==> config.mk <==
export PLATFORM = asap7
export DESIGN_NAME = multicycle_controller
export DESIGN_NICKNAME = d
export VERILOG_FILES = /design/src/rtl/multicycle_controller.sv
export SDC_FILE = /design/constraint.sdc
export NUM_CORES = 1
export LEC_CHECK = 0
export BUFFER_PORTS_ARGS = -buffer_cell BUFx2_ASAP7_75t_R
export CAP_MARGIN = 0
export CORE_AREA = 1.2 1.2 7.4 7.6
export CORNER = BC
export CTS_CLUSTER_DIAMETER = 15
export DETAILED_ROUTE_END_ITERATION = 8
export DIE_AREA = 0 0 8.6 8.8
export PLACE_DENSITY = 0.72
export SETUP_SLACK_MARGIN = 20.0
export SKIP_LAST_GASP = 1
export SLEW_MARGIN = 20
export SYNTH_ARGS = -nofsm -noshare
export SYNTH_HDL_FRONTEND = slang
export SYNTH_SLANG_ARGS = --single-unit
==> constraint.sdc <==
# times in ps, capacitances in fF
create_clock -name clk_i -period 310 [get_ports clk_i]
set_clock_uncertainty 5 [all_clocks]
set_input_delay 62 -clock clk_i [delete_from_list [all_inputs] [get_ports clk_i]]
set_output_delay 62 -clock clk_i [all_outputs]
set_load 0.5 [all_outputs]
==> src/rtl/multicycle_controller.sv <==
// Multicycle RV32-subset control FSM: fetch/decode/exec/mem/writeback with memory-wait watchdog.
// Optional macro BRANCH_FULL_EN enables BNE/BLT/BGE/BLTU/BGEU; default build supports BEQ only.
module multicycle_controller #(
  parameter int WAIT_MAX = 15,
  parameter int ALUC_W   = 4
) (
  input  logic              clk_i,
  input  logic              rst_ni,
  input  logic [6:0]        opcode_i,
  input  logic [2:0]        funct3_i,
  input  logic              funct7_5_i,
  input  logic              zero_i,
  input  logic              lt_i,
  input  logic              ltu_i,
  input  logic              mem_ready_i,
  output logic              mem_req_o,
  output logic              mem_we_o,
  output logic              sel_addr_o,
  output logic              ir_we_o,
  output logic              pc_we_o,
  output logic              rf_we_o,
  output logic              sel_pc_o,
  output logic [1:0]        sel_alu_src_a_o,
  output logic [1:0]        sel_alu_src_b_o,
  output logic [ALUC_W-1:0] alu_control_o,
  output logic [2:0]        sel_ext_o,
  output logic [1:0]        sel_result_o,
  output logic [2:0]        state_o,
  output logic              illegal_o,
  output logic              bus_err_o
);

  typedef enum logic [2:0] {
    S_FETCH = 3'd0, S_DECODE = 3'd1, S_EXEC = 3'd2, S_MEM = 3'd3, S_WB = 3'd4, S_TRAP = 3'd5
  } state_e;

  localparam logic [3:0] ALU_ADD = 4'b0010, ALU_SUB = 4'b0110, ALU_AND = 4'b1110,
                         ALU_OR  = 4'b0001, ALU_XOR = 4'b0011, ALU_SLL = 4'b0100,
                         ALU_SRL = 4'b0101, ALU_SRA = 4'b1000, ALU_SLT = 4'b0111;

  state_e     state_q, state_d;
  logic [7:0] wait_q, wait_d;
  logic       illegal_q, bus_err_q;

  logic is_r, is_i, is_load, is_store, is_br, is_jal, is_lui;
  logic br_ok, br_taken, legal, timeout;
  logic [3:0] alu_c;

  // funct7_5 only selects SUB for R-type; shift-right uses it for both R and I.
  function automatic logic [3:0] alu_op(input logic [2:0] f3, input logic f75, input logic r_type);
    case (f3)
      3'b000:  alu_op = (r_type && f75) ? ALU_SUB : ALU_ADD;
      3'b001:  alu_op = ALU_SLL;
      3'b010:  alu_op = ALU_SLT;
      3'b100:  alu_op = ALU_XOR;
      3'b101:  alu_op = f75 ? ALU_SRA : ALU_SRL;
      3'b110:  alu_op = ALU_OR;
      3'b111:  alu_op = ALU_AND;
      default: alu_op = ALU_ADD;
    endcase
  endfunction

  assign is_r     = (opcode_i == 7'b0110011);
  assign is_i     = (opcode_i == 7'b0010011);
  assign is_load  = (opcode_i == 7'b0000011);
  assign is_store = (opcode_i == 7'b0100011);
  assign is_br    = (opcode_i == 7'b1100011);
  assign is_jal   = (opcode_i == 7'b1101111);
  assign is_lui   = (opcode_i == 7'b0110111);

`ifdef BRANCH_FULL_EN
  assign br_ok = (funct3_i != 3'b010) && (funct3_i != 3'b011);
  always_comb begin
    case (funct3_i)
      3'b000:  br_taken = zero_i;
      3'b001:  br_taken = ~zero_i;
      3'b100:  br_taken = lt_i;
      3'b101:  br_taken = ~lt_i;
      3'b110:  br_taken = ltu_i;
      3'b111:  br_taken = ~ltu_i;
      default: br_taken = 1'b0;
    endcase
  end
`else
  logic unused_flags;
  assign unused_flags = lt_i ^ ltu_i;
  assign br_ok        = (funct3_i == 3'b000);
  assign br_taken     = zero_i;
`endif

  assign legal   = is_r | is_i | is_load | is_store | (is_br & br_ok) | is_jal | is_lui;
  // Watchdog fires on the cycle that would bring the count to WAIT_MAX; a ready that cycle wins.
  assign timeout = (wait_q == 8'(WAIT_MAX - 1)) && !mem_ready_i;
  assign alu_control_o = ALUC_W'(alu_c);
  assign state_o       = state_q;

  always_comb begin
    state_d         = state_q;
    mem_req_o       = 1'b0;
    mem_we_o        = 1'b0;
    sel_addr_o      = 1'b0;
    ir_we_o         = 1'b0;
    pc_we_o         = 1'b0;
    rf_we_o         = 1'b0;
    sel_pc_o        = 1'b0;
    sel_alu_src_a_o = 2'b00;
    sel_alu_src_b_o = 2'b00;
    alu_c           = ALU_ADD;
    sel_result_o    = 2'b00;
    illegal_o       = illegal_q;
    bus_err_o       = bus_err_q;
    if (is_store)     sel_ext_o = 3'b001;
    else if (is_br)   sel_ext_o = 3'b010;
    else if (is_jal)  sel_ext_o = 3'b011;
    else if (is_lui)  sel_ext_o = 3'b100;
    else              sel_ext_o = 3'b000;

    case (state_q)
      S_FETCH: begin
        mem_req_o       = 1'b1;
        sel_alu_src_a_o = 2'b01;
        sel_alu_src_b_o = 2'b10;
        if (mem_ready_i) begin
          ir_we_o = 1'b1;
          pc_we_o = 1'b1;
          state_d = S_DECODE;
        end else if (timeout) begin
          bus_err_o = 1'b1;
          state_d   = S_TRAP;
        end
      end
      S_DECODE: begin
        sel_alu_src_a_o = 2'b10;
        sel_alu_src_b_o = 2'b01;
        if (legal) state_d = S_EXEC;
        else begin
          illegal_o = 1'b1;
          state_d   = S_TRAP;
        end
      end
      S_EXEC: begin
        state_d = S_FETCH;
        if (is_r || is_i) begin
          sel_alu_src_b_o = is_i ? 2'b01 : 2'b00;
          alu_c           = alu_op(funct3_i, funct7_5_i, is_r);
          state_d         = S_WB;
        end else if (is_load || is_store) begin
          sel_alu_src_b_o = 2'b01;
          state_d         = S_MEM;
        end else if (is_br) begin
          alu_c    = ALU_SUB;
          pc_we_o  = br_taken;
          sel_pc_o = br_taken;
        end else if (is_jal) begin
          rf_we_o      = 1'b1;
          sel_result_o = 2'b10;
          pc_we_o      = 1'b1;
          sel_pc_o     = 1'b1;
        end else if (is_lui) begin
          rf_we_o      = 1'b1;
          sel_result_o = 2'b11;
        end
      end
      S_MEM: begin
        mem_req_o  = 1'b1;
        sel_addr_o = 1'b1;
        mem_we_o   = is_store;
        if (mem_ready_i) state_d = is_load ? S_WB : S_FETCH;
        else if (timeout) begin
          bus_err_o = 1'b1;
          state_d   = S_TRAP;
        end
      end
      S_WB: begin
        rf_we_o      = 1'b1;
        sel_result_o = is_load ? 2'b01 : 2'b00;
        state_d      = S_FETCH;
      end
      default: state_d = S_TRAP;
    endcase

    if (state_d != state_q || mem_ready_i) wait_d = 8'd0;
    else if (state_q == S_FETCH || state_q == S_MEM) wait_d = wait_q + 8'd1;
    else wait_d = wait_q;
  end

  always_ff @(posedge clk_i or negedge rst_ni) begin
    if (!rst_ni) begin
      state_q   <= S_FETCH;
      wait_q    <= 8'd0;
      illegal_q <= 1'b0;
      bus_err_q <= 1'b0;
    end else begin
      state_q   <= state_d;
      wait_q    <= wait_d;
      illegal_q <= illegal_o;
      bus_err_q <= bus_err_o;
    end
  end

endmodule

==> flow_metrics.py, run 1 <==
metrics = {
    "layout": {
        "drive_gt1_share_pct": 42.6,
        "final_area_um2": 21.7,
        "n_fill_cell": 229,
        "synthToLayoutAreaGrowth_pct": 27.6,
        "finish.utilization_pct": 56.7,
        "multi_input_comb_area_um2": 10.7,
        "seqCellArea_um2": 4.93,
        "fin_cells": 236,
        "nNetsFinal": 208,
        "antenna_cells": 0,
    },
    "logic_synthesis": {
        "synthCells": 138,
        "yosysWarnings": 1,
        "synth_seq_cells": 13,
        "synth_top_cell_area_share_pct": 29.0,
        "synth_area_um2": 17.0,
        "synth_area_leaders": "DFFASRHQNx1 29%, AND3x1 8.8%, AND4x1 7.2%, XOR2x2 4.7%, AND2x2 3.6%",
        "synth_top_cell_by_area": "DFFASRHQNx1",
        "seq_area_frac_synth_pct": 29.0,
        "synth_cell_types": 32,
        "syn_area_per_cell_um2": 0.123,
    },
    "global_routing": {
        "gr-usage-all-layers_pct": 6.28,
        "grt_pass1_vias": 1409,
        "grt_start_max_net_pins": 14,
        "grt_overflow_total": 0,
        "grt_pass1_wl_um": 636,
    },
    "detailed_routing": {
        "post_drt_wl_per_cell_um": 1.61,
        "drcViolationCount": 0,
        "ant_nets": 0,
        "viasPerCell": 6.40,
        "dr.first_iter.drc_count": 24,
        "wl_um": 380,
        "route.vias.total": 1511,
        "drt_first_pass_iters": 4,
    },
    "clocking": {
        "cts.sinks": 13,
        "cts_buffers": 3,
        "cts_tree": "built",
        "cts_buffer_depth": 2,
        "cts_root_buffer": "BUFx2",
        "cts.clk_slew.worst_paths_ps": 18,
        "clock_latency_ps": 31,
        "htreeDepth": 1,
    },
    "setup_path": {
        "critPathCaptureType": "output port",
        "crit_arrival_ps": 207,
        "crit_path_frequent_cell": "AND3x1",
        "worst-path-buf-inv": 2,
        "cp-start-kind": "register",
        "cp_max_fo": 9,
        "cp_cell_sequence": "BUFx3 -> AND3x1 -> AND3x1 -> OA211x2 -> BUFx2",
        "slowest_delay_ps": 49,
        "critPathTopFamily": "simple AND/OR/NAND/NOR gates",
        "worstSetupPathType": "reg2out",
        "worstPathRequired_ps": 243,
        "cpMaxStageDelayCell": "DFFASRHQNx1",
    },
    "timing": {
        "fin_crit_sh_pct": 88.3,
        "fin_ws_ps": 36.3,
        "rsz0062_at_grt": "no",
        "timing.final.crit_period_ps": 274,
        "slew-limit-headroom_pct": 85.5,
        "holdWs_ps": 27.3,
        "worst_slew_pin_slew_ps": 46.3,
        "maxSlewViolCount": 0,
        "setup_viol": 0,
        "timing.fmax_mhz": 3650,
        "hold_viol": 0,
        "fin_tns_setup_ps": 0,
    },
    "floorplanning": {
        "core-area_um2": 38.2,
        "ios": 42,
        "die_y_um": 8.80,
        "rows": 23,
        "start_util_pct": 44.4,
        "dieArea_um2": 75.7,
        "die_x_um": 8.60,
    },
    "pwr": {
        "swShare_pct": 43.7,
        "leakagePower_nw": 12.3,
        "power.share.clock_pct": 14.5,
        "intPower_mw": 0.148,
        "switchingPower_mw": 0.115,
        "power_mw": 0.263,
        "pwr-share-comb_pct": 60.7,
        "irDropWorstVdd_mv": 3.52,
        "power_density_nw_per_um2": 12100,
        "seq_power_share_pct": 24.8,
    },
    "place": {
        "gp_congestion": 0.495,
        "pre_cts_ws_ps": 38.3,
        "dp_cells": 230,
        "dpl_cell_area_um2": 21.2,
        "numPortBuffers": 39,
        "dp_hpwl_um": 301,
    },
    "run": {
        "cap_violations": 0,
    },
    "worst_hold_path": {
        "hold_path.class": "in2async",
    },
    "run_status": {
        "status": "finished, final reports clean",
    },
}
==> final cells by class <==
class	count	share of cell area (%)
Sequential cell	13	22.7
Multi-Input combinational cell	103	49.6
Tap cell	46	6.19
Inverter	15	3.23
Timing Repair Buffer	42	14.3
Clock buffer	4	1.34
Tie cell	13	2.62
==> cell usage after synthesis (all sizes together) <==
| cell | count |
|---|---|
| OAI21 | 5 |
| NOR3 | 1 |
| INV | 15 |
| NAND2 | 5 |
| OR3 | 7 |
| OR2 | 6 |
| TIEHI | 1 |
| XNOR2 | 1 |
| OR4 | 5 |
| OA31 | 1 |
| AND4 | 14 |
| AND2 | 7 |
| AOI211 | 1 |
| AO21 | 7 |
| DFFASRHQN | 13 |
| AO221 | 2 |
| AND3 | 17 |
| AOI21 | 1 |
| AO32 | 2 |
| NOR2 | 5 |
| OA21 | 6 |
| NAND3 | 1 |
| XOR2 | 6 |
| OA211 | 3 |
| BUF | 6 |
==> worst register-to-register path: cells and delay by family (launching register included) <==
family / cells / stage delay, ps
xor+xnor: 2 / 45
simple gates: 4 / 125
flops: 1 / 53
buf+inv: 1 / 22
==> cell usage in the layout, fill, tap and decap left out, types with 3 or more instances in the layout <==
master / instances
NOR2x1: 5
OR3x1: 6
OA211x2: 3
INVx2: 3
AO21x1: 7
INVx1: 12
OAI21x1: 5
OR2x2: 6
NAND2x1: 5
DFFASRHQNx1: 13
OR4x1: 5
AND2x2: 7
OA21x2: 6
BUFx3: 3
AND3x1: 17
XOR2x2: 5
TIEHIx1: 13
AND4x1: 12
BUFx2: 43
==> power groups by stage <==
stage / combinational (mW) / sequential (mW) / clock, mW
finish: 0.159 / 0.0652 / 0.0381
global route: 0.168 / 0.0659 / 0.0407
CTS: 0.159 / 0.0653 / 0.0387
detailed placement: 0.158 / 0.0667 / 0
global placement: 0.158 / 0.0665 / 0
floorplan: 0.121 / 0.0640 / 0
==> per-layer routing <==
layer	track usage, %	routed length [um]	part of all wire [%]	vias to the layer above
M1	-	-	-	585
M2	13.3	131	34	788
M3	12.7	185	49	107
M4	1.55	38	10	31
M5	3.07	25	6.6	0
M6	0	0	0	0
M7	0	0	0	-
==> worst paths after layout <==
kind,slack (ps),startpoint,endpoint,cells after the start
min,27,rst_ni,wait_q[0],1
max in group asynchronous,263,rst_ni,wait_q[6],1
min reg2reg,31,illegal_q,illegal_q,1
min in group clk_i,31,illegal_q,illegal_q,1
max reg2reg,49,state_o[1],wait_q[7],7
max,36,state_o[0],alu_control_o[0],5
==> state kept, by name, summed over array words and instances (netlist names) <==
signal	flops
wait_q	8
bus_err_q	1
state_o	3
illegal_q	1
==> logic make-up after synthesis <==
kind of cell | synth area share, %
compound gates | 18.8
xor+xnor | 6.70
buf+inv | 7.47
flops | 29.0
other cells | 0.258
simple gates | 37.8
==> what timing repair did <==
| action | in CTS | in global routing |
|---|---|---|
| resized for setup | 0 | 0 |
| endpoints found under the setup margin | 0 | 3 |
| hold buffers | 0 | 0 |
| setup buffers | 0 | 2 |
Power figures use the tool's default switching activity.
==> run 2: changes to the inputs <==
==> constraint.sdc (replaced) <==
# times in ps, capacitances in fF
create_clock -name clk_i -period 320 [get_ports clk_i]
set_clock_uncertainty 5 [all_clocks]
set_input_delay 64 -clock clk_i [delete_from_list [all_inputs] [get_ports clk_i]]
set_output_delay 64 -clock clk_i [all_outputs]
set_load 0.5 [all_outputs]
==> run 2 against run 1 <==
Effect of this change: sequential share of layout area is 0.18 points higher; worst hold slack better by 2.5 ps; critical path depth stayed put; setup slack worse by 6.5 ps; clock power is 4% lower; register-to-register slack better by 9 ps; non-clock buffer count is 2 lower; combinational power is 3% lower; via count is 0.99% lower; critical endpoint unchanged; largest power group unchanged.
==> flow_metrics.py, run 2 (synthesis gave the netlist of run 1 again) <==
metrics = {
    "setup_path": {
        "cp_cell_sequence": "INVx2 -> AND3x1 -> AND3x1 -> OA211x2 -> BUFx2",
        "critPathCaptureType": "output port",
        "cp_max_fo": 9,
        "worstSetupPathType": "reg2out",
        "cp-start-kind": "register",
        "cp-startpoint": "state_o[1]",
        "crit_arrival_ps": 221,
        "slowest_delay_ps": 64,
        "worstPathRequired_ps": 251,
        "cpMaxStageDelayCell": "DFFASRHQNx1",
        "r2r_start": "state_o[1]",
        "crit_path_frequent_cell": "AND3x1",
    },
    "detailed_routing": {
        "drt_first_pass_iters": 3,
        "wl_m2_um": 127,
        "wl_m3_um": 187,
        "wl_um": 378,
        "top_layer": "M5",
        "ant_nets": 0,
        "dr_wl_m4_um": 35,
        "dr.first_iter.drc_count": 36,
        "post_drt_wl_per_cell_um": 1.62,
        "viasPerCell": 6.39,
        "drcViolationCount": 0,
        "route.vias.total": 1496,
    },
    "timing": {
        "fin_crit_sh_pct": 90.7,
        "rsz0062_at_grt": "no",
        "slew-limit-headroom_pct": 82.6,
        "setup_viol": 0,
        "holdWs_ps": 29.7,
        "timing.fmax_mhz": 3450,
        "worst_slew_pin_slew_ps": 55.7,
        "hold_viol": 0,
        "maxSlewViolCount": 0,
        "fin_tns_setup_ps": 0,
        "timing.final.crit_period_ps": 290,
    },
    "pwr": {
        "irDropWorstVdd_mv": 3.25,
        "swShare_pct": 43.6,
        "power_density_nw_per_um2": 11800,
        "seq_power_share_pct": 25.0,
        "switchingPower_mw": 0.110,
        "pwr-share-comb_pct": 60.6,
        "leakagePower_nw": 12.0,
        "power.share.clock_pct": 14.4,
        "intPower_mw": 0.143,
    },
    "layout": {
        "largest_register": "wait_q",
        "final_area_um2": 21.5,
        "largest_reg_flops": 8,
        "layout_common_cells": "43 x BUFx2, 17 x AND3x1, 13 x DFFASRHQNx1, 13 x TIEHIx1",
        "synthToLayoutAreaGrowth_pct": 26.6,
        "final_common_cell": "BUFx2",
        "n_fill_cell": 213,
        "antenna_cells": 0,
        "fin_cells": 234,
        "nNetsFinal": 206,
        "drive_gt1_share_pct": 42.0,
    },
    "worst_hold_path": {
        "hold_path.class": "in2async",
    },
    "global_routing": {
        "grt_pass1_vias": 1422,
        "grt_start_max_net_pins": 14,
        "grt_pass1_wl_um": 616,
        "gr-usage-all-layers_pct": 6.20,
        "grt_overflow_total": 0,
    },
    "clocking": {
        "cts.sinks": 13,
        "cts.clk_slew.worst_paths_ps": 18,
        "postCtsSetupBuffers": 0,
        "cts_buffer_depth": 2,
        "cts_buffers": 3,
        "cts_tree": "built",
        "cts_root_buffer": "BUFx2",
        "clock_latency_ps": 31,
        "ctsHoldBuffers": 0,
        "htreeDepth": 1,
        "ctsResizeCount": 0,
    },
    "place": {
        "dp_hpwl_um": 306,
        "numPortBuffers": 39,
        "dp_cells": 230,
        "gp_congestion": 0.494,
        "dpl_cell_area_um2": 21.2,
    },
    "run_status": {
        "status": "finished, final reports clean",
    },
    "run": {
        "cap_violations": 0,
    },
    "floorplanning": {
        "die_x_um": 8.60,
        "ios": 42,
        "dieArea_um2": 75.7,
        "rows": 23,
        "start_util_pct": 44.4,
        "core-area_um2": 38.2,
        "die_y_um": 8.80,
    },
}
-- run 2: changes by cell type in the layout (fill, tap and decap cells not counted) --
cell and delta:
BUFx3 -2
-- run 2: stage by stage --
stage / util (%) / power [mW] / setup WS [ps]
4_1_cts: 56.3 / 0.254 / 30.8
2_1_floorplan: - / 0.179 / 79.0
6_report: 56.3 / 0.253 / 29.9
5_1_grt: 56.3 / 0.265 / 24.4
3_5_place_dp: 55.5 / 0.218 / 45.7
3_3_place_gp: 55.5 / 0.218 / 45.8
-- run 2: power by group through the flow --
stage / Sequential (mW) / Clock, mW / Combinational, mW
5_1_grt: 0.0643 / 0.0390 / 0.162
3_3_place_gp: 0.0644 / 0 / 0.153
2_1_floorplan: 0.0620 / 0 / 0.117
6_report: 0.0634 / 0.0364 / 0.154
3_5_place_dp: 0.0648 / 0 / 0.153
4_1_cts: 0.0636 / 0.0370 / 0.154
-- run 2: cell type report --
| class | instances | area, um2 | area share, % |
|---|---|---|---|
| clock buffer | 4 | 0.292 | 1.36 |
| sequential | 13 | 4.93 | 22.9 |
| multi-input combinational | 103 | 10.7 | 50.0 |
| tap | 46 | 1.34 | 6.24 |
| timing repair buffer | 40 | 2.93 | 13.6 |
| tie | 13 | 0.569 | 2.64 |
| inverter | 15 | 0.700 | 3.25 |
-- run 2: worst paths after layout --
check | to | slack (ps) | cells after the start
worst max-delay path | alu_control_o[0] | 30 | 5
worst max register to register | wait_q[6] | 58 | 6
worst min register to register | illegal_q | 32 | 1
min in group clk_i | illegal_q | 32 | 1
max in group asynchronous | wait_q[1] | 271 | 1
worst min-delay path | wait_q[7] | 30 | 1
-- run 2: critical path, delay by kind of cell (launching register included) --
| family | cells | cell delay [ps] |
|---|---|---|
| compound gates | 1 | 22 |
| flops | 1 | 64 |
| buf+inv | 2 | 34 |
| simple gates | 2 | 67 |
-- run 2: metal layers --
| metal | vias up | track usage, % |
|---|---|---|
| M3 | 103 | 12.7 |
| M4 | 32 | 1.65 |
| M6 | 0 | 0 |
| M7 | - | 0 |
| M2 | 780 | 12.5 |
| M5 | 0 | 3.36 |
| M1 | 581 | - |
==> run 3: changes to the inputs <==
--- a/config.mk
+++ b/config.mk
@@ -7,11 +7,11 @@
 export LEC_CHECK = 0
 export BUFFER_PORTS_ARGS = -buffer_cell BUFx2_ASAP7_75t_R
 export CAP_MARGIN = 0
-export CORE_AREA = 1.2 1.2 7.4 7.6
+export CORE_AREA = 1.2 1.2 6.9 8.2
 export CORNER = BC
 export CTS_CLUSTER_DIAMETER = 15
 export DETAILED_ROUTE_END_ITERATION = 8
-export DIE_AREA = 0 0 8.6 8.8
+export DIE_AREA = 0 0 8.1 9.4
 export PLACE_DENSITY = 0.72
 export SETUP_SLACK_MARGIN = 20.0
 export SKIP_LAST_GASP = 1
==> run 3 against run 2 <==
Effect of this change: critical path depth did not move; non-clock buffer count unchanged; global-route usage down 0.37 points; first-iteration DRC count is 31% lower; highest routed layer unchanged; worst hold slack lost 0.73 ps; sequential cell count stayed put; via count fell by 3.4%; register-to-register slack worse by 2 ps; setup slack improved by 1.2 ps.
==> flow_metrics.py, run 3 (synthesis gave the netlist of run 1 again) <==
metrics = {
    "detailed_routing": {
        "ant_nets": 0,
        "drcViolationCount": 0,
        "post_drt_wl_per_cell_um": 1.50,
        "drt_first_pass_iters": 2,
        "viasPerCell": 6.07,
        "dr.first_iter.drc_count": 25,
        "wl_um": 358,
        "route.vias.total": 1445,
    },
    "clocking": {
        "htreeDepth": 1,
        "clock_latency_ps": 30,
        "cts_root_buffer": "BUFx2",
        "cts.sinks": 13,
        "ctsResizeCount": 0,
        "postCtsSetupBuffers": 0,
        "cts_buffer_depth": 2,
        "ctsHoldBuffers": 0,
        "cts.clk_slew.worst_paths_ps": 17,
        "cts_tree": "built",
        "cts_buffers": 3,
    },
    "pwr": {
        "leakagePower_nw": 12.0,
        "irDropWorstVdd_mv": 4.84,
        "power_density_nw_per_um2": 11700,
    },
    "run_status": {
        "status": "finished, final reports clean",
    },
    "place": {
        "dp_hpwl_um": 301,
        "dp_cells": 234,
        "numPortBuffers": 39,
        "gp_congestion": 0.508,
    },
    "layout": {
        "antenna_cells": 0,
        "finish.utilization_pct": 57.0,
        "final_common_cell": "BUFx2",
        "largest_register": "wait_q",
        "synthToLayoutAreaGrowth_pct": 27.3,
        "drive_gt1_share_pct": 42.0,
        "layout_common_cells": "43 x BUFx2, 17 x AND3x1, 13 x DFFASRHQNx1, 13 x TIEHIx1",
        "nNetsFinal": 206,
        "fin_cells": 238,
        "largest_reg_flops": 8,
        "n_fill_cell": 210,
    },
    "timing": {
        "maxSlewViolCount": 0,
        "worst_slew_pin_slew_ps": 56.3,
        "fin_crit_sh_pct": 90.3,
        "setup_viol": 0,
        "hold_viol": 0,
        "timing.final.crit_period_ps": 289,
        "rsz0062_at_grt": "no",
        "slew-limit-headroom_pct": 82.4,
        "holdWs_ps": 29.0,
        "fin_tns_setup_ps": 0,
        "timing.fmax_mhz": 3460,
    },
    "setup_path": {
        "critPathCaptureType": "output port",
        "cp-start-kind": "register",
        "cpMaxStageDelayCell": "DFFASRHQNx1",
        "worstSetupPathType": "reg2out",
        "crit_path_frequent_cell": "AND3x1",
        "worstPathRequired_ps": 251,
        "cp_cell_sequence": "INVx2 -> AND3x1 -> AND3x1 -> OA211x2 -> BUFx2",
        "cp_max_fo": 9,
        "crit_arrival_ps": 220,
        "slowest_delay_ps": 64,
    },
    "global_routing": {
        "grt_pass1_vias": 1372,
        "grt_overflow_total": 0,
        "gr-usage-all-layers_pct": 5.83,
        "grt_start_max_net_pins": 14,
        "grt_pass1_wl_um": 601,
    },
    "floorplanning": {
        "core-area_um2": 37.9,
        "ios": 42,
        "die_y_um": 9.40,
        "dieArea_um2": 76.1,
        "start_util_pct": 44.8,
        "die_x_um": 8.10,
        "rows": 25,
    },
    "run": {
        "cap_violations": 0,
    },
    "worst_hold_path": {
        "hold_path.class": "in2async",
    },
}
## run 3: cell counts in the layout (fill, tap and decap cells not counted)
Identical to the previous run, type by type.
## run 3: area by class of cell
cell class                 count  area [um2]  share of cell area (%)
clock buffer                   4       0.292                    1.35
timing repair buffer          40        2.93                    13.6
sequential                    13        4.93                    22.8
multi-input combinational    103        10.7                    49.7
tap                           50        1.46                    6.74
inverter                      15       0.700                    3.24
tie                           13       0.569                    2.63
## run 3: power by group
part | switching (mW) | internal (mW)
registers | 0.0118 | 0.0522
logic | 0.0787 | 0.0740
clock network | 0.0192 | 0.0166
total | 0.110 | 0.143
## run 3: path summary, 6_finish.rpt
kind | end | slack, ps | startpoint | cells past startpoint
min in group clk_i | illegal_q | 31 | illegal_q | 1
setup reg to reg | wait_q[7] | 56 | state_o[1] | 6
hold reg to reg | illegal_q | 31 | illegal_q | 1
max in group asynchronous | wait_q[5] | 270 | rst_ni | 1
hold / removal | wait_q[4] | 29 | rst_ni | 1
setup / recovery | alu_control_o[0] | 31 | state_o[1] | 5
## run 3: stage by stage
| step | setup slack [ps] | area (um2) | power (mW) |
|---|---|---|---|
| 2_1_floorplan | 79.0 | 17.5 | 0.179 |
| 3_3_place_gp | 46.7 | 21.3 | 0.218 |
| 3_5_place_dp | 46.6 | 21.3 | 0.218 |
| 4_1_cts | 32.2 | 21.6 | 0.253 |
| 5_1_grt | 22.9 | 21.6 | 0.263 |
| 6_report | 31.0 | 21.6 | 0.253 |
## run 3: worst max-delay path, delay by kind of cell (launching register included)
kind	cells	cell delay (ps)
simple gates	2	67
flops	1	64
buf+inv	2	34
compound gates	1	22
## run 3: layer usage
layer	global-route usage [%]	vias to the layer above	routed length, um	share of wire (%)
M1	-	583	-	-
M2	11.5	746	124	35
M3	12.0	91	181	51
M4	2.28	25	33	9.2
M5	2.52	0	18	5.0
M6	0	0	0	0
M7	0	-	0	0
